File: src/rtl/recirc_ctrl.sv
`default_nettype none
// ============================================================================
// Module   : recirc_ctrl
// Purpose  : Moore controller sequencing the lane recirculation datapath;
//            latches FIFO thresholds and reports idle/error status upstream.
//            Optional macro RECIRC_CTRL_ERR_RECOVER_EN lets init leave ERROR.
// Revision : 1.0 - initial release
// ============================================================================
module recirc_ctrl #(
   parameter int N_FIFO    = 4,
   parameter int TH_W      = 4,
   parameter int IDLE_HOLD = 2
) (
   input  logic              clk_2f,
   input  logic              reset_L,
   input  logic              init,
   input  logic [TH_W-1:0]   umbral_bajo_in,
   input  logic [TH_W-1:0]   umbral_alto_in,
   input  logic [N_FIFO-1:0] fifo_empty,
   input  logic [N_FIFO-1:0] fifo_error,
   output logic              active,
   output logic [TH_W-1:0]   umbral_bajo_out,
   output logic [TH_W-1:0]   umbral_alto_out,
   output logic              idle_out,
   output logic              error_out,
   output logic              cfg_err,
   output logic [2:0]        state
);

   typedef enum logic [2:0] {
      ST_RESET  = 3'd0,
      ST_INIT   = 3'd1,
      ST_IDLE   = 3'd2,
      ST_ACTIVE = 3'd3,
      ST_ERROR  = 3'd4
   } state_t;

   localparam logic [3:0] c_hold_last = 4'(IDLE_HOLD - 1);

   // Plain vector so unused codes 5..7 stay representable and recoverable.
   logic [2:0]      r_state;
   state_t          w_next;
   logic [3:0]      r_idle_cnt;
   logic [3:0]      w_idle_cnt_next;
   logic [TH_W-1:0] r_bajo;
   logic [TH_W-1:0] r_alto;
   logic            r_cfg_err;
   logic            w_pair_valid;
   logic            w_any_err;
   logic            w_all_empty;
   logic            w_load;

   assign w_pair_valid = (umbral_bajo_in < umbral_alto_in);
   assign w_any_err    = |fifo_error;
   assign w_all_empty  = &fifo_empty;
   assign w_load       = (r_state == ST_INIT) && w_pair_valid;

   always_comb begin
      w_next          = ST_RESET;
      w_idle_cnt_next = 4'd0;
      case (r_state)
         ST_RESET: w_next = ST_INIT;
         ST_INIT: begin
            if (w_any_err)
               w_next = ST_ERROR;
            else if (init || !w_pair_valid)
               w_next = ST_INIT;
            else
               w_next = ST_IDLE;
         end
         ST_IDLE: begin
            if (w_any_err)
               w_next = ST_ERROR;
            else if (init)
               w_next = ST_INIT;
            else if (!w_all_empty)
               w_next = ST_ACTIVE;
            else
               w_next = ST_IDLE;
         end
         ST_ACTIVE: begin
            if (w_any_err)
               w_next = ST_ERROR;
            else if (init)
               w_next = ST_INIT;
            else if (!w_all_empty)
               w_next = ST_ACTIVE;
            else if (r_idle_cnt == c_hold_last)
               w_next = ST_IDLE;
            else begin
               w_next          = ST_ACTIVE;
               w_idle_cnt_next = r_idle_cnt + 4'd1;
            end
         end
         ST_ERROR: begin
`ifdef RECIRC_CTRL_ERR_RECOVER_EN
            if (init && !w_any_err)
               w_next = ST_INIT;
            else
               w_next = ST_ERROR;
`else
            w_next = ST_ERROR;
`endif
         end
         default: w_next = ST_RESET;
      endcase
   end

   always_ff @(posedge clk_2f or negedge reset_L) begin
      if (!reset_L) begin
         r_state    <= ST_RESET;
         r_idle_cnt <= 4'd0;
         r_bajo     <= '0;
         r_alto     <= '0;
         r_cfg_err  <= 1'b0;
      end else begin
         r_state    <= w_next;
         r_idle_cnt <= w_idle_cnt_next;
         // Registered so cfg_err remains a pure decode of stored state.
         r_cfg_err  <= (r_state == ST_INIT) && (w_next == ST_INIT) && !w_pair_valid;
         if (w_load) begin
            r_bajo <= umbral_bajo_in;
            r_alto <= umbral_alto_in;
         end
      end
   end

   assign active          = (r_state == ST_ACTIVE);
   assign idle_out        = (r_state == ST_IDLE);
   assign error_out       = (r_state == ST_ERROR);
   assign cfg_err         = r_cfg_err;
   assign umbral_bajo_out = r_bajo;
   assign umbral_alto_out = r_alto;
   assign state           = r_state;

endmodule
`default_nettype wire
File: config.mk
export PLATFORM = ihp-sg13g2
export DESIGN_NAME = recirc_ctrl
export DESIGN_NICKNAME = d
export VERILOG_FILES = /design/src/rtl/recirc_ctrl.sv
export SDC_FILE = /design/constraint.sdc
export NUM_CORES = 1
export LEC_CHECK = 0
export BUFFER_PORTS_ARGS = -buffer_cell sg13g2_buf_2
export CORE_MARGIN = 20
export CORE_UTILIZATION = 30
export DETAILED_ROUTE_END_ITERATION = 8
export GPL_ROUTABILITY_DRIVEN = 0
export HOLD_SLACK_MARGIN = 0.05
export PLACE_DENSITY = 0.54
export SLEW_MARGIN = 20
export SYNTH_ARGS = -nofsm -noshare
export SYNTH_HDL_FRONTEND = slang
export SYNTH_SLANG_ARGS = --single-unit
File: constraint.sdc
create_clock -name clk_2f -period 3.24 [get_ports clk_2f]
set_input_delay 0.648 -clock clk_2f [delete_from_list [all_inputs] [get_ports clk_2f]]
set_output_delay 0.648 -clock clk_2f [all_outputs]
set_load 0.02 [all_outputs]
File: ihp-sg13g2_excerpts/config.mk
# Some lines of ihp-sg13g2/config.mk
# The design's config.mk overrides what is set with ?=.
export DONT_USE_CELLS += \
sg13g2_lgcp_1 \
sg13g2_sighold \
sg13g2_slgcp_1 \
sg13g2_dfrbp_2
export IO_PLACER_V ?= Metal2
export IO_PLACER_H ?= Metal3
export MIN_ROUTING_LAYER    ?= Metal2
export MAX_ROUTING_LAYER    ?= Metal5
File: ihp-sg13g2_excerpts/tech.lef
# Some lines of ihp-sg13g2/lef/sg13g2_tech.lef
LAYER Metal2
  TYPE ROUTING ;
  DIRECTION VERTICAL ;
  PITCH 0.48 ;
  WIDTH 0.20 ;
END Metal2
LAYER Metal3
  TYPE ROUTING ;
  DIRECTION HORIZONTAL ;
  PITCH 0.42 ;
  WIDTH 0.20 ;
END Metal3
LAYER Metal4
  TYPE ROUTING ;
  DIRECTION VERTICAL ;
  PITCH 0.48 ;
  WIDTH 0.20 ;
END Metal4
LAYER Metal5
  TYPE ROUTING ;
  DIRECTION HORIZONTAL ;
  PITCH 0.42 ;
  WIDTH 0.20 ;
END Metal5
# Some lines of ihp-sg13g2/lef/sg13g2_stdcell.lef
SITE CoreSite
  CLASS CORE ;
  SIZE 0.48 BY 3.78 ;
END CoreSite
File: ihp-sg13g2_excerpts/setRC.tcl
# Some lines of ihp-sg13g2/setRC.tcl
# Resistance in kohm and capacitance in pF, per um of wire. Final timing uses extracted values instead.
set_layer_rc -layer Metal2 -resistance 2.53519E-03 -capacitance 1.69121E-04
set_layer_rc -layer Metal3 -resistance 1.54329E-03 -capacitance 1.82832E-04
set_layer_rc -layer Metal4 -resistance 6.31424E-04 -capacitance 1.66454E-04
set_layer_rc -layer Metal5 -resistance 6.84051E-04 -capacitance 8.57431E-05
set_wire_rc -signal -resistance 2.07259E-03 -capacitance 1.73072E-04
set_wire_rc -clock -resistance 2.48603E-03 -capacitance 1.44812E-04
File: ihp-sg13g2_excerpts/cells.lib
/* Parts of the Liberty data used for synthesis and timing (excerpt, values as in the source).
   Cells: for some kinds of gate, the type with the most total area after synthesis (run 1). Some
   cells of the worst setup path after synthesis (run 1) are included. Some of that path's arcs have
   their delay table, with only the index points near the path's slews and loads. Of an arc's
   conditions, only those that set its delay on the path are kept. Everything else is left out. */
/* ihp-sg13g2/lib/sg13g2_stdcell_typ_1p20V_25C.lib */
library (sg13g2_stdcell_typ_1p20V_25C) {
  delay_model : table_lookup;
  capacitive_load_unit (1,pf);
  leakage_power_unit : "1pW";
  time_unit : "1ns";
  voltage_unit : "1V";
  nom_temperature : 25;
  nom_voltage : 1.2;
  operating_conditions (sg13g2_stdcell_typ_1p20V_25C) {
    process : 1;
    temperature : 25;
    voltage : 1.2;
  }
  lu_table_template (TIMING_DELAY_7x7ds1) {
    variable_1 : input_net_transition;
    variable_2 : total_output_net_capacitance;
  }
  cell (sg13g2_a221oi_1) {
    area : 14.5152;
    cell_leakage_power : 157.856;
    pin (Y) {
      direction : "output";
      function : "!((A1*A2)+(B1*B2)+C1)";
      timing () {
        related_pin : "B1";
        timing_sense : negative_unate;
        timing_type : combinational;
        when : "(A1 * !A2 * B2 * !C1)";
        cell_rise (TIMING_DELAY_7x7ds1) {
          index_1 ("0.0186, 0.0966");
          index_2 ("0.001, 0.0234");
          values ( \
            "0.0954356, 0.296232", \
            "0.122105, 0.32595" \
          );
        }
      }
    }
    pin (A1) {
      direction : "input";
      capacitance : 0.00296655;
    }
    pin (A2) {
      direction : "input";
      capacitance : 0.00300247;
    }
    pin (B1) {
      direction : "input";
      capacitance : 0.00292453;
    }
    pin (B2) {
      direction : "input";
      capacitance : 0.00302059;
    }
    pin (C1) {
      direction : "input";
      capacitance : 0.0028559;
    }
  }
  cell (sg13g2_dfrbpq_1) {
    area : 48.9888;
    cell_leakage_power : 510.516;
    pin (Q) {
      direction : "output";
      function : "IQ";
    }
    pin (CLK) {
      direction : "input";
      capacitance : 0.00276968;
    }
    pin (D) {
      direction : "input";
      capacitance : 0.00141962;
    }
    pin (RESET_B) {
      direction : "input";
      capacitance : 0.00508666;
    }
    ff (IQ,IQN) {
      clear : "RESET_B'";
      clocked_on : "CLK";
      next_state : "D";
    }
  }
  cell (sg13g2_mux2_1) {
    area : 18.144;
    cell_leakage_power : 246.339;
    pin (X) {
      direction : "output";
      function : "(!S*A0)+(S*A1)";
      timing () {
        related_pin : "S";
        timing_sense : negative_unate;
        timing_type : combinational;
        when : "(A0 * !A1)";
        cell_rise (TIMING_DELAY_7x7ds1) {
          index_1 ("0.0966, 0.174");
          index_2 ("0.001, 0.0234");
          values ( \
            "0.148863, 0.218209", \
            "0.169573, 0.238893" \
          );
        }
      }
    }
    pin (A0) {
      direction : "input";
      capacitance : 0.00278055;
    }
    pin (A1) {
      direction : "input";
      capacitance : 0.00288461;
    }
    pin (S) {
      direction : "input";
      capacitance : 0.00505031;
    }
  }
  cell (sg13g2_nand2_2) {
    area : 10.8864;
    pin (Y) {
      direction : "output";
      function : "!(A*B)";
      timing () {
        related_pin : "B";
        timing_sense : negative_unate;
        timing_type : combinational;
        cell_fall (TIMING_DELAY_7x7ds1) {
          index_1 ("0.0966, 0.174, 0.3294");
          index_2 ("0.001, 0.0468, 0.078");
          values ( \
            "0.0573555, 0.170153, 0.237361", \
            "0.0707263, 0.201703, 0.271956", \
            "0.0874377, 0.253501, 0.332187" \
          );
        }
      }
    }
    pin (A) {
      direction : "input";
      capacitance : 0.00559162;
    }
    pin (B) {
      direction : "input";
      capacitance : 0.00571313;
    }
  }
  cell (sg13g2_nor2_1) {
    area : 7.2576;
    cell_leakage_power : 82.9235;
    pin (Y) {
      direction : "output";
      function : "!(A+B)";
    }
    pin (A) {
      direction : "input";
      capacitance : 0.00304068;
    }
    pin (B) {
      direction : "input";
      capacitance : 0.00291906;
    }
  }
  cell (sg13g2_nor2b_2) {
    area : 12.7008;
    pin (Y) {
      direction : "output";
      function : "!(A+!B_N)";
      timing () {
        related_pin : "B_N";
        timing_sense : positive_unate;
        timing_type : combinational;
        cell_rise (TIMING_DELAY_7x7ds1) {
          index_1 ("0.0186, 0.0966");
          index_2 ("0.001, 0.0468");
          values ( \
            "0.0785573, 0.213982", \
            "0.116584, 0.252127" \
          );
        }
      }
    }
    pin (A) {
      direction : "input";
      capacitance : 0.00567165;
    }
    pin (B_N) {
      direction : "input";
      capacitance : 0.00268047;
    }
  }
  cell (sg13g2_o21ai_1) {
    area : 9.072;
    pin (Y) {
      direction : "output";
      function : "!((A1+A2)*B1)";
      timing () {
        related_pin : "A2";
        timing_sense : negative_unate;
        timing_type : combinational;
        cell_fall (TIMING_DELAY_7x7ds1) {
          index_1 ("0.0186, 0.0966, 0.174");
          index_2 ("0.001, 0.0234, 0.039");
          values ( \
            "0.0393224, 0.133673, 0.19786", \
            "0.0625656, 0.168741, 0.233757", \
            "0.0752713, 0.197652, 0.26575" \
          );
        }
      }
    }
    pin (A1) {
      direction : "input";
      capacitance : 0.00337155;
    }
    pin (A2) {
      direction : "input";
      capacitance : 0.0033406;
    }
    pin (B1) {
      direction : "input";
      capacitance : 0.00320963;
    }
  }
}
# --- Word-level counts from Yosys, hierarchy flattened ---
# Cells that the tools add are included.
totals:
  reg_bits: 16
  out_inout_bits: 15
op_classes:
  add_sub_neg: 1
  order_cmp: 1
  eq_ne: 6
  n_mux: 15
  n_reduce_logical: 8
ops:
  columns: ["cell", "count"]
  rows:
  - ["4-bit two-way mux", 5]
  - ["3-bit one-hot mux with 5 select lines", 1]
  - ["3-bit two-way mux", 3]
  - ["3-bit by 1-bit equality test with 1-bit output, second input constant", 2]
  - ["3-bit by 2-bit equality test with 1-bit output, second input constant", 2]
  - ["2-bit two-way mux", 3]
  - ["4-bit by 1-bit adder with 4-bit output, second input constant", 1]
  - ["4-bit by 1-bit equality test with 1-bit output, second input constant", 1]
  - ["4-bit < comparator", 1]
  - ["4-bit AND reduction", 1]
  - ["4-bit OR reduction", 1]
  - ["3-bit equality test, second input constant", 1]
  - ["1-bit logical AND", 3]
  - ["3-bit logical NOT", 1]
  - ["1-bit two-way mux", 3]
  - ["1-bit logical NOT", 1]
  - ["1-bit logical OR", 1]

# --- Depth between registers and ports, before layout ---
# Gate-level depths: netlist (run 1).
depth:
  ltp_word: 9
  mapped_depth: 5
  ltp_nobuf: 5

# --- Worst setup path before layout (run 1) ---
# No wires, ideal clock.
synth_path:
  kind: "in2reg"
  start: "in umbral_alto_in[0]"
  end: "reg r_alto[0] (netlist: umbral_alto_out[0])"
  t_arrival_ps: 1359
  t_required_ps: 3121
  setup_slack_ps: 1763
  cell_stages: 5
  n_path_buf: 0
  path_cell_list: "nor2b_2 > o21ai_1 > a221oi_1 > nand2_2 > mux2_1"
synth_via:
  elab_chain_len: 2
synth_rtl:
  columns: ["element", "line", "text"]
  rows:
  - ["start, declared", "18", "input logic [TH_W-1:0] umbral_alto_in,"]
  - ["4-bit < comparator", "53", "assign w_pair_valid = (umbral_bajo_in < umbral_alto_in);"]
  - ["1-bit logical AND", "56", "assign w_load = (r_state == ST_INIT) && w_pair_valid;"]
  - ["end signal, assigned", "123", "r_alto <= umbral_alto_in;"]
  - ["end, declared", "46", "logic [TH_W-1:0] r_alto;"]
# Parallel ways exist; a longest one is shown, timed or not.
# A chain may end at the register's enable or synchronous reset.

# --- Final worst setup path (run 1) ---
layout_path:
  start: "in umbral_alto_in[0]"
  end: "reg r_bajo[1] (netlist: umbral_bajo_out[1])"
layout_via:
  elab_chain_len: 2
layout_rtl:
  columns: ["element", "line", "text"]
  rows:
  - ["4-bit < comparator", "53", null]
  - ["1-bit logical AND", "56", null]
  - ["end signal, assigned", "122", "r_bajo <= umbral_bajo_in;"]
  - ["end, declared", "45", "logic [TH_W-1:0] r_bajo;"]
# No other way between the ends.

# --- The excerpt's cells in the synthesized netlist (run 1) ---
synth_cell_usage:
  columns: ["lib_cell", "count", "total_area_um2"]
  rows:
  - ["dfrbpq_1", 16, 783.8]
  - ["mux2_1", 6, 108.9]
  - ["nor2_1", 11, 79.8]
  - ["a221oi_1", 4, 58.1]
  - ["o21ai_1", 5, 45.4]
  - ["nor2b_2", 1, 12.7]
  - ["nand2_2", 1, 10.9]
  - ["types not in the excerpt (15)", 44, 399.1]
  - ["all cells", 88, 1498.6]

# --- Cell delays on the worst setup path before layout (run 1) ---
# No wires, ideal clock.
synth_launch:
  kind: "in2reg"
  port_arrival_ns: 0.6480
synth_arcs:
  columns: ["lib_cell", "arc", "edge_in_out", "input_slew_ns", "fanout", "output_load_pF", "cell_delay_ns", "out_arrival_ns"]
  rows:
  - ["nor2b_2", "B_N -> Y", "rise -> rise", 0.0000, 4, 0.0125, 0.1036, 0.7516]
  - ["o21ai_1", "A2 -> Y", "rise -> fall", 0.0697, 4, 0.0117, 0.1031, 0.8547]
  - ["a221oi_1", "B1 -> Y", "fall -> rise", 0.0890, 2, 0.0082, 0.1852, 1.0399]
  - ["nand2_2", "B -> Y", "rise -> fall", 0.1725, 7, 0.0330, 0.1618, 1.2017]
  - ["mux2_1", "S -> X", "fall -> rise", 0.1218, 1, 0.0014, 0.1569, 1.3586]
synth_capture:
  t_arrival_ns: 1.3586
  t_required_ns: 3.1212
  setup_slack_ns: 1.7627

==> flow_metrics.tcl, run 1 <==
set metrics [dict create \
    drt_pass1_iterations 4 \
    diodes 0 \
    r2r-start "state[1]" \
    overflow 0 \
    timing.rr.end "umbral_bajo_out[1]" \
    wl_mm 3.25 \
    metal3_length_mm 1.71 \
    ys_ff_latch 16 \
    path_clk_slew_ns 0.04 \
    ant_nets 0 \
    core_area_sq_mm 0.00450 \
    cts-root-buf "buf_4" \
    die_area_sq_mm 0.0123 \
    synth_area_sq_mm 0.00150 \
    first_global_vias 795 \
    drcViolationCount 0 \
    holdWs_ns 0.312 \
    ff2ff_path_depth 5 \
    rows 17 \
    whs_path_depth 2 \
    netlist.area_leader.share 0.523 \
    post-route-cell-area_sq_mm 0.00189 \
    path_class "input pin to flop" \
    finalCritPeriodShare 0.460 \
    max_freq_mhz 671 \
    cts.sinks 16 \
    min_from "umbral_alto_out[3]" \
    status "complete, no violations" \
    clk_path_buf_depth 2 \
    netlist_instances 88 \
    routed-via-count 743 \
    synth_area_per_cell_sq_um 17.0 \
    ys_types 22 \
    hold_buffers 0 \
    cts_resized 0 \
    grt_max_degree 9 \
    post-cts-setup-buffer-count 0 \
    cts_tree "built" \
    dieWidth_um 111 \
    p_leak_uw 0.171 \
    grt_pass1_wl_mm 5.09 \
    vias_per_cell 5.80 \
    final-hold-violation-count 0 \
    ys_seq_area_frac 0.523 \
    synth_area_leader_cell "dfrbpq_1" \
    wl_per_cell_um 25.4 \
    syn_to_final_growth_pct 25.8 \
    initial_core_util 0.333 \
    startpoint_type "input pin" \
    wl_metal2_mm 1.51 \
    relSlewSlack 0.874 \
    critPathRequiredTime_ns 3.31 \
    ir_worst_vdd_mv 1.81 \
    portBuffers 33 \
    tap_cells 0 \
    fin_crit_ns 1.49 \
    drv_fanout 0 \
    setup_violations 0 \
    postPlaceCellArea_sq_mm 0.00181 \
    wl_metal4_um 22 \
    syn-num-nets 107 \
    hold_path_class "flop to flop" \
    clock_latency_ns 0.18 \
    cts_made_buffers 5 \
    dr.max_layer_used "Metal4" \
    finalNetCount 149 \
    fin_ws_ns 1.75 \
    fin_tns_setup_ns 0 \
    grt_usage 0.0396 \
    yosysWarnings 1 \
    grt_antenna_before_repair 0 \
    die_h_um 111 \
    crit_fanout 7 \
    io_pins 34 \
    cts_max_level 2 \
    drt_iter0_markers 38 \
    cap_viol_max_count 0 \
    min_to "umbral_alto_out[3]" \
    pre_cts_ws_ns 1.58 \
    synthTopCellsByArea "dfrbpq_1 52%, mux2_1 7.3%, nor2_1 5.3%" \
    r2r_slack_ns 2.07 \
    critPathCaptureType "flop" \
    slew_viol_final 0 \
    dp_hpwl_mm 2.70 \
    rsz0062_at_grt "false" \
    power_density_mw_per_mm2 346 \
    drive_gt1_frac 0.320 \
    worstMarginPinSlew_ns 0.316 \
    fin_skew_ns 0.00285 \
    arrival_ns 1.56 \
]
==> synth_stat cells, drive strengths merged <==
library cell and instances:
or2 2, nor2b 3, o21ai 5, a21o 2, a21oi 6, and2 1, nor4 1, dfrbpq 16
mux2 6, nor2 11, inv 9, xor2 2, nand2b 4, a22oi 3, nand3 3, a221oi 4
or3 1, nand2 6, nand4 1, nor3 2
==> how the worst max path moves through the flow <==
stage                                    end         startpoint  slack (ns)  depth (start not counted)
after detailed placement  umbral_bajo_out[1]  umbral_alto_in[0]        1.58                          6
after floorplan           umbral_alto_out[0]  umbral_alto_in[0]        1.76                          5
after global placement    umbral_bajo_out[0]  umbral_alto_in[0]        1.62                          6
after CTS                 umbral_bajo_out[1]  umbral_alto_in[0]        1.76                          6
final                     umbral_bajo_out[1]  umbral_alto_in[0]        1.75                          6
after global routing      umbral_bajo_out[1]  umbral_alto_in[0]        1.68                          6
==> metrics by stage <==
stage,power (uW),cells,utilization
2_1_floorplan,479,88,-
3_3_place_gp,554,123,0.402
3_5_place_dp,558,123,0.402
4_1_cts,662,128,0.419
5_1_grt,689,128,0.419
6_report,653,128,0.419
==> final cells by class <==
| class | instances | area [sq um] |
|---|---|---|
| Timing Repair Buffer | 35 | 314 |
| Inverter | 9 | 49.0 |
| Clock buffer | 5 | 72.6 |
| Fill cell | 292 | 2620 |
| Sequential cell | 16 | 784 |
| Multi-Input combinational cell | 63 | 666 |
==> per-layer routing <==
layer,track usage,up-vias
Metal1,-,402
Metal2,0.0900,333
Metal3,0.0706,8
Metal4,0,0
Metal5,0,-
==> registers in the layout (all words and copies together), names as in the netlist <==
| register | flops |
|---|---|
| r_idle_cnt | 4 |
| umbral_alto_out | 4 |
| umbral_bajo_out | 4 |
| state | 3 |
| cfg_err | 1 |
==> power by group <==
group | internal, uW | switching (uW)
Combinational | 83.0 | 96.1
Clock | 56.5 | 45.4
Sequential | 346 | 25.1
==> placed cells by master, fill, tap and decap left out, types with 2 or more instances in the layout <==
cell type	synthesis	routed
buf_2	0	33
dfrbpq_1	16	16
nor2_1	11	11
inv_1	9	9
a21oi_1	6	6
mux2_1	6	6
nand2_1	5	5
o21ai_1	5	5
buf_4	0	5
a221oi_1	4	4
nand2b_1	4	4
a22oi_1	3	3
nand3_1	3	3
a21o_1	2	2
or2_1	2	2
nor3_1	2	2
xor2_1	2	2
nor2b_1	2	2
buf_1	0	2
==> logic make-up (layout without fill, tap and decap cells) <==
family	after synthesis	in the layout	share of synthesized area
and+or+nand+nor	35	35	0.208
AOI/OAI and AO/OA	20	20	0.144
DFF	16	16	0.523
buffers and inverters	9	49	0.0327
muxes	6	6	0.0726
xor gates and xnor gates	2	2	0.0194
==> critical path, cell delays in order <==
cell,delay (ns)
buf_2,0.06
nor2b_2,0.13
o21ai_1,0.13
a221oi_1,0.21
nand2_2,0.20
mux2_1,0.18
Note: power is estimated with default switching activity, not from simulation.
==> run 2, diff against run 1 <==
==> constraint.sdc (replaced) <==
create_clock -name clk_2f -period 1.4 [get_ports clk_2f]
set_input_delay 0.28 -clock clk_2f [delete_from_list [all_inputs] [get_ports clk_2f]]
set_output_delay 0.28 -clock clk_2f [all_outputs]
set_load 0.02 [all_outputs]
==> run 2 against run 1 <==
  * Sequential power increased by 130%
  * Critical path depth fell by 1
  * Cell area unchanged
  * Clock skew about the same
  * Die area did not move
  * Flip-flop and latch count is the same
  * Global-route usage hardly changed
  * Combinational power up 130%
  * Via count fell by 0.27%
  * Highest routed layer unchanged
  * Final cell count unchanged
==> flow_metrics.tcl, run 2 (synthesis gave the netlist of run 1 again) <==
set metrics [dict create \
    portBuffers 33 \
    cts_max_level 2 \
    ant_nets 0 \
    cap_viol_max_count 0 \
    status "complete, no violations" \
    grt_usage 0.0395 \
    wl_metal4_um 11 \
    layout_commonest_cell "buf_2" \
    worstMarginPinSlew_ns 0.312 \
    drt_iter0_markers 28 \
    finalCritPeriodShare 0.828 \
    grt_pass1_wl_mm 5.13 \
    die_h_um 111 \
    drive_gt1_frac 0.320 \
    final-hold-violation-count 0 \
    core_area_sq_mm 0.00450 \
    syn_to_final_growth_pct 25.8 \
    layout_common_cells "33 x buf_2, 16 x dfrbpq_1, 11 x nor2_1, 9 x inv_1" \
    routed-via-count 741 \
    cts.sinks 16 \
    io_pins 34 \
    clk_path_buf_depth 2 \
    initial_core_util 0.333 \
    critPathRequiredTime_ns 1.47 \
    arrival_ns 1.23 \
    path_clk_slew_ns 0.04 \
    cp-startpoint "state[1]" \
    setup_violations 0 \
    grt_antenna_before_repair 0 \
    cts_made_buffers 5 \
    tap_cells 0 \
    dp_hpwl_mm 2.69 \
    drv_fanout 0 \
    p_comb_frac 0.274 \
    clock_latency_ns 0.18 \
    ir_worst_vdd_mv 3.71 \
    seq_power_share 0.569 \
    wl_metal2_mm 1.54 \
    dieWidth_um 111 \
    power_uw 1510 \
    drt_pass1_iterations 4 \
    fin_crit_ns 1.16 \
    metal3_length_mm 1.71 \
    r2r-start "state[1]" \
    max_freq_mhz 862 \
    clkPwrFrac 0.157 \
    crit_fanout 7 \
    post-cts-setup-buffer-count 0 \
    path_class "flop to flop" \
    cts-root-buf "buf_4" \
    diodes 0 \
    die_area_sq_mm 0.0123 \
    hold_buffers 0 \
    p_leak_uw 0.171 \
    overflow 0 \
    p_int_uw 1120 \
    cts_resized 0 \
    first_global_vias 811 \
    startpoint_type "flop" \
    finalNetCount 149 \
    wl_per_cell_um 25.5 \
    fin_skew_ns 0.00299 \
    drcViolationCount 0 \
    power_density_mw_per_mm2 803 \
    rsz0062_at_grt "false" \
    min_from "init" \
    wl_mm 3.26 \
    vias_per_cell 5.79 \
    p_sw_uw 390 \
    fin_tns_setup_ns 0 \
    grt_max_degree 9 \
    slew_viol_final 0 \
    switching_share 0.257 \
    hold_path_class "input pin to flop" \
    critPathCaptureType "flop" \
    rows 17 \
    cts_tree "built" \
    relSlewSlack 0.876 \
]
-- run 2: power groups by stage --
| stage | sequential, uW | combinational (uW) | clock [uW] |
|---|---|---|---|
| after global routing | 877 | 459 | 261 |
| after floorplan | 932 | 176 | 0 |
| after CTS | 865 | 423 | 245 |
| final | 861 | 415 | 238 |
| after global placement | 867 | 415 | 0 |
| after detailed placement | 872 | 422 | 0 |
-- run 2: area by class of cell --
cell class                      instances  area, sq um
Inverter                                9         49.0
Timing Repair Buffer                   35          314
Sequential cell                        16          784
Fill cell                             287         2620
Multi-Input combinational cell         63          666
Clock buffer                            5         72.6
-- run 2: metal layers --
layer	vias up	track usage	part of all wire
Metal1	402	-	-
Metal2	331	0.0885	0.47
Metal3	8	0.0715	0.52
Metal4	0	0	0.0034
Metal5	-	0	0
-- run 2: path summary, 6_finish.rpt --
kind | depth (start not counted) | slack (ns) | to
worst max-delay path | 5 | 0.24 | umbral_bajo_out[1]
worst min-delay path | 3 | 0.29 | state[1]
worst max register to register | 5 | 0.24 | umbral_bajo_out[1]
worst min register to register | 2 | 0.31 | umbral_alto_out[3]
max in group asynchronous | 2 | 0.84 | umbral_alto_out[3]
min in group asynchronous | 2 | 0.51 | umbral_bajo_out[0]
-- run 2: worst max-delay path: stages (launching register included) --
cell,delay (ns)
dfrbpq_1,0.22
nor2_1,0.14
nand2_1,0.14
a221oi_1,0.17
nand2_2,0.19
mux2_1,0.17
-- run 2: stage by stage --
stage	hold WS [ns]	cells	instance area, sq um	utilization	setup slack, ns
global placement	0.299	123	1810	0.402	0.151
CTS	0.279	128	1890	0.419	0.222
finish	0.287	128	1890	0.419	0.240
global route	0.278	128	1890	0.419	0.122
floorplan	0.281	88	1500	-	0.291
detailed placement	0.309	123	1810	0.402	0.0891
==> run 3, diff against run 2 <==
--- a/config.mk
+++ b/config.mk
@@ -5,13 +5,14 @@
 export SDC_FILE = /design/constraint.sdc
 export NUM_CORES = 1
 export LEC_CHECK = 0
+export ABC_AREA = 1
 export BUFFER_PORTS_ARGS = -buffer_cell sg13g2_buf_2
 export CORE_MARGIN = 20
 export CORE_UTILIZATION = 30
 export DETAILED_ROUTE_END_ITERATION = 8
 export GPL_ROUTABILITY_DRIVEN = 0
 export HOLD_SLACK_MARGIN = 0.05
-export PLACE_DENSITY = 0.54
+export PLACE_DENSITY = 0.53
 export SLEW_MARGIN = 20
 export SYNTH_ARGS = -nofsm -noshare
 export SYNTH_HDL_FRONTEND = slang
==> constraint.sdc (replaced) <==
create_clock -name clk_2f -period 1.1 [get_ports clk_2f]
set_input_delay 0.22 -clock clk_2f [delete_from_list [all_inputs] [get_ports clk_2f]]
set_output_delay 0.22 -clock clk_2f [all_outputs]
set_load 0.02 [all_outputs]
==> run 3 against run 2 <==
  * Register-to-register slack lost 0.03 ns
  * Sequential power up 28%
  * Largest power group unchanged
  * Sequential share of layout area decreased by 1.6 points
  * Largest cell class unchanged
==> flow_metrics.tcl, run 3 <==
set metrics [dict create \
    cts.sinks 16 \
    portBuffers 33 \
    hold_path_class "input pin to flop" \
    cts-root-buf "buf_4" \
    startpoint_type "flop" \
    path_class "flop to output port" \
    fin_crit_ns 0.961 \
    first_global_vias 854 \
    worstMarginPinSlew_ns 0.134 \
    synthTopCellsByArea "dfrbpq_1 51%, nand2_1 16%, nand4_1 5.6%" \
    max_freq_mhz 1040 \
    routed-via-count 796 \
    finalNetCount 173 \
    synth_area_per_cell_sq_um 14.5 \
    critPathTopFamily "flip-flops" \
    syn-num-nets 126 \
    die_area_sq_mm 0.0125 \
    netlist_instances 107 \
    crit_path_max_incr_delay_ns 0.21 \
    power_density_mw_per_mm2 982 \
    synth_area_leader_cell "dfrbpq_1" \
    syn_to_final_growth_pct 26.7 \
    switching_share 0.269 \
    p_sw_uw 519 \
    worst_path_max_delay_cell "dfrbpq_1" \
    cts_resized 0 \
    fin_tns_setup_ns 0 \
    core_area_sq_mm 0.00487 \
    ys_seq_area_frac 0.506 \
    cts_tree "built" \
    ant_nets 0 \
    final-hold-violation-count 0 \
    drv_fanout 0 \
    finalCritPeriodShare 0.874 \
    holdWs_ns 0.223 \
    cts_made_buffers 5 \
    clock_latency_ns 0.19 \
    dieWidth_um 112 \
    tap_cells 0 \
    critPathCaptureType "output port" \
    clkPwrFrac 0.156 \
    critPathRequiredTime_ns 0.88 \
    path_clk_slew_ns 0.04 \
    setup_violations 0 \
    path_cells "inv_1, nand2_1, nor2_1, buf_2" \
    grt_max_degree 9 \
    ir_worst_vdd_mv 12.4 \
    synth_xor_area_frac 0.0281 \
    layout_common_cells "34 x nand2_1, 34 x buf_2, 16 x dfrbpq_1, 11 x nor2_1, 9 x buf_1" \
    seq_power_share 0.570 \
    synth_flop_cell "dfrbpq_1" \
    ff2ff_path_depth 5 \
    fin_skew_ns 0.00318 \
    drt_iter0_markers 41 \
    dp_hpwl_mm 2.70 \
    drcViolationCount 0 \
    post-cts-setup-buffer-count 0 \
    io_pins 34 \
    ys_types 18 \
    grt_pass1_wl_mm 5.09 \
    hold_buffers 0 \
    slew_viol_final 0 \
    p_comb_frac 0.274 \
    synth_most_common_cell "nand2_1" \
    p_int_uw 1410 \
    drt_pass1_iterations 4 \
    synth.area.mux_share 0 \
    synth_comb_area_leader "simple AND/OR/NAND/NOR gates" \
    p_leak_uw 0.184 \
    whs_path_depth 3 \
    synthSimpleGateAreaFrac 0.380 \
    die_h_um 112 \
    cts_max_level 2 \
    synth-compound-area-share 0.0293 \
    wl_mm 3.23 \
    netlist.area_leader.share 0.506 \
    worst-path-buf-inv 2 \
    diodes 0 \
    crit_fanout 4 \
    grt_usage 0.0387 \
    post-route-cell-area_sq_mm 0.00196 \
    relSlewSlack 0.947 \
    clk_path_buf_depth 2 \
    wl_per_cell_um 21.3 \
    fillers 344 \
    arrival_ns 0.74 \
    cp.depth 4 \
    rsz0062_at_grt "false" \
    netlist_top_cells_count "34 x nand2_1, 16 x dfrbpq_1, 11 x nor2_1, 8 x inv_1, 8 x nand4_1" \
    grt_antenna_before_repair 0 \
    overflow 0 \
    cap_viol_max_count 0 \
    rows 18 \
    vias_per_cell 5.24 \
    status "complete, no violations" \
    postPlaceCellArea_sq_mm 0.00189 \
    synth_area_sq_mm 0.00155 \
    yosysWarnings 1 \
    initial_core_util 0.318 \
    ys_ff_latch 16 \
    drive_gt1_frac 0.270 \
]
==> run 3: changes by cell type in the layout (fill, tap and decap cells not counted), sizes merged, moves of 2 or more <==
cell / change
buf: +8
nand3: +3
nand4: +7
a221oi: -4
nand2: +28
a22oi: -3
mux2: -6
a21o: -2
o21ai: -5
==> run 3: final cells by class <==
cell class                      count  area, sq um  area share
Multi-Input combinational cell     79          677       0.345
Sequential cell                    16          784       0.400
Timing Repair Buffer               43          374       0.191
Clock buffer                        5         72.6      0.0370
Inverter                            9         54.4      0.0278
==> run 3: power by group through the flow <==
stage	clock network, uW	registers (uW)	logic [uW]
3_3_place_gp	0	1100	541
5_1_grt	332	1110	594
2_1_floorplan	0	1180	216
3_5_place_dp	0	1110	542
4_1_cts	309	1100	543
6_report	301	1100	528
==> run 3: worst paths after layout <==
path / startpoint / endpoint / slack (ns)
max: state[2] / idle_out / 0.14
min: umbral_alto_in[0] / umbral_alto_out[0] / 0.22
max reg2reg: state[2] / r_idle_cnt[2] / 0.21
min reg2reg: umbral_bajo_out[2] / umbral_bajo_out[2] / 0.29
max in group asynchronous: reset_L / umbral_bajo_out[2] / 0.65
min in group asynchronous: reset_L / umbral_bajo_out[1] / 0.25
==> run 3: cell families after synthesis <==
family | count (synthesis)
flip-flops | 16
XOR/XNOR | 3
AO/OA/AOI/OAI | 5
AND/OR/NAND/NOR | 71
buffers and inverters | 12
==> run 3: worst min-delay path, stage by stage <==
cell and delay, ns:
buf_2 0.06, nand4_1 0.04, nand2_1 0.04
==> run 3: layer usage <==
metal | GRT usage | wire, um | vias up
Metal1 | - | - | 447
Metal2 | 0.0922 | 1670 | 343
Metal3 | 0.0658 | 1550 | 6
Metal4 | 0 | 10 | 0
Metal5 | 0 | 0 | -
==> run 3: through the flow <==
stage	setup WS, ns	total power (uW)	utilization	cells
after detailed placement	0.115	1650	0.388	147
after floorplan	0.180	1400	-	107
final	0.139	1930	0.403	152
after global placement	0.143	1640	0.388	147
after CTS	0.127	1950	0.403	152
after global routing	0.0393	2030	0.403	152
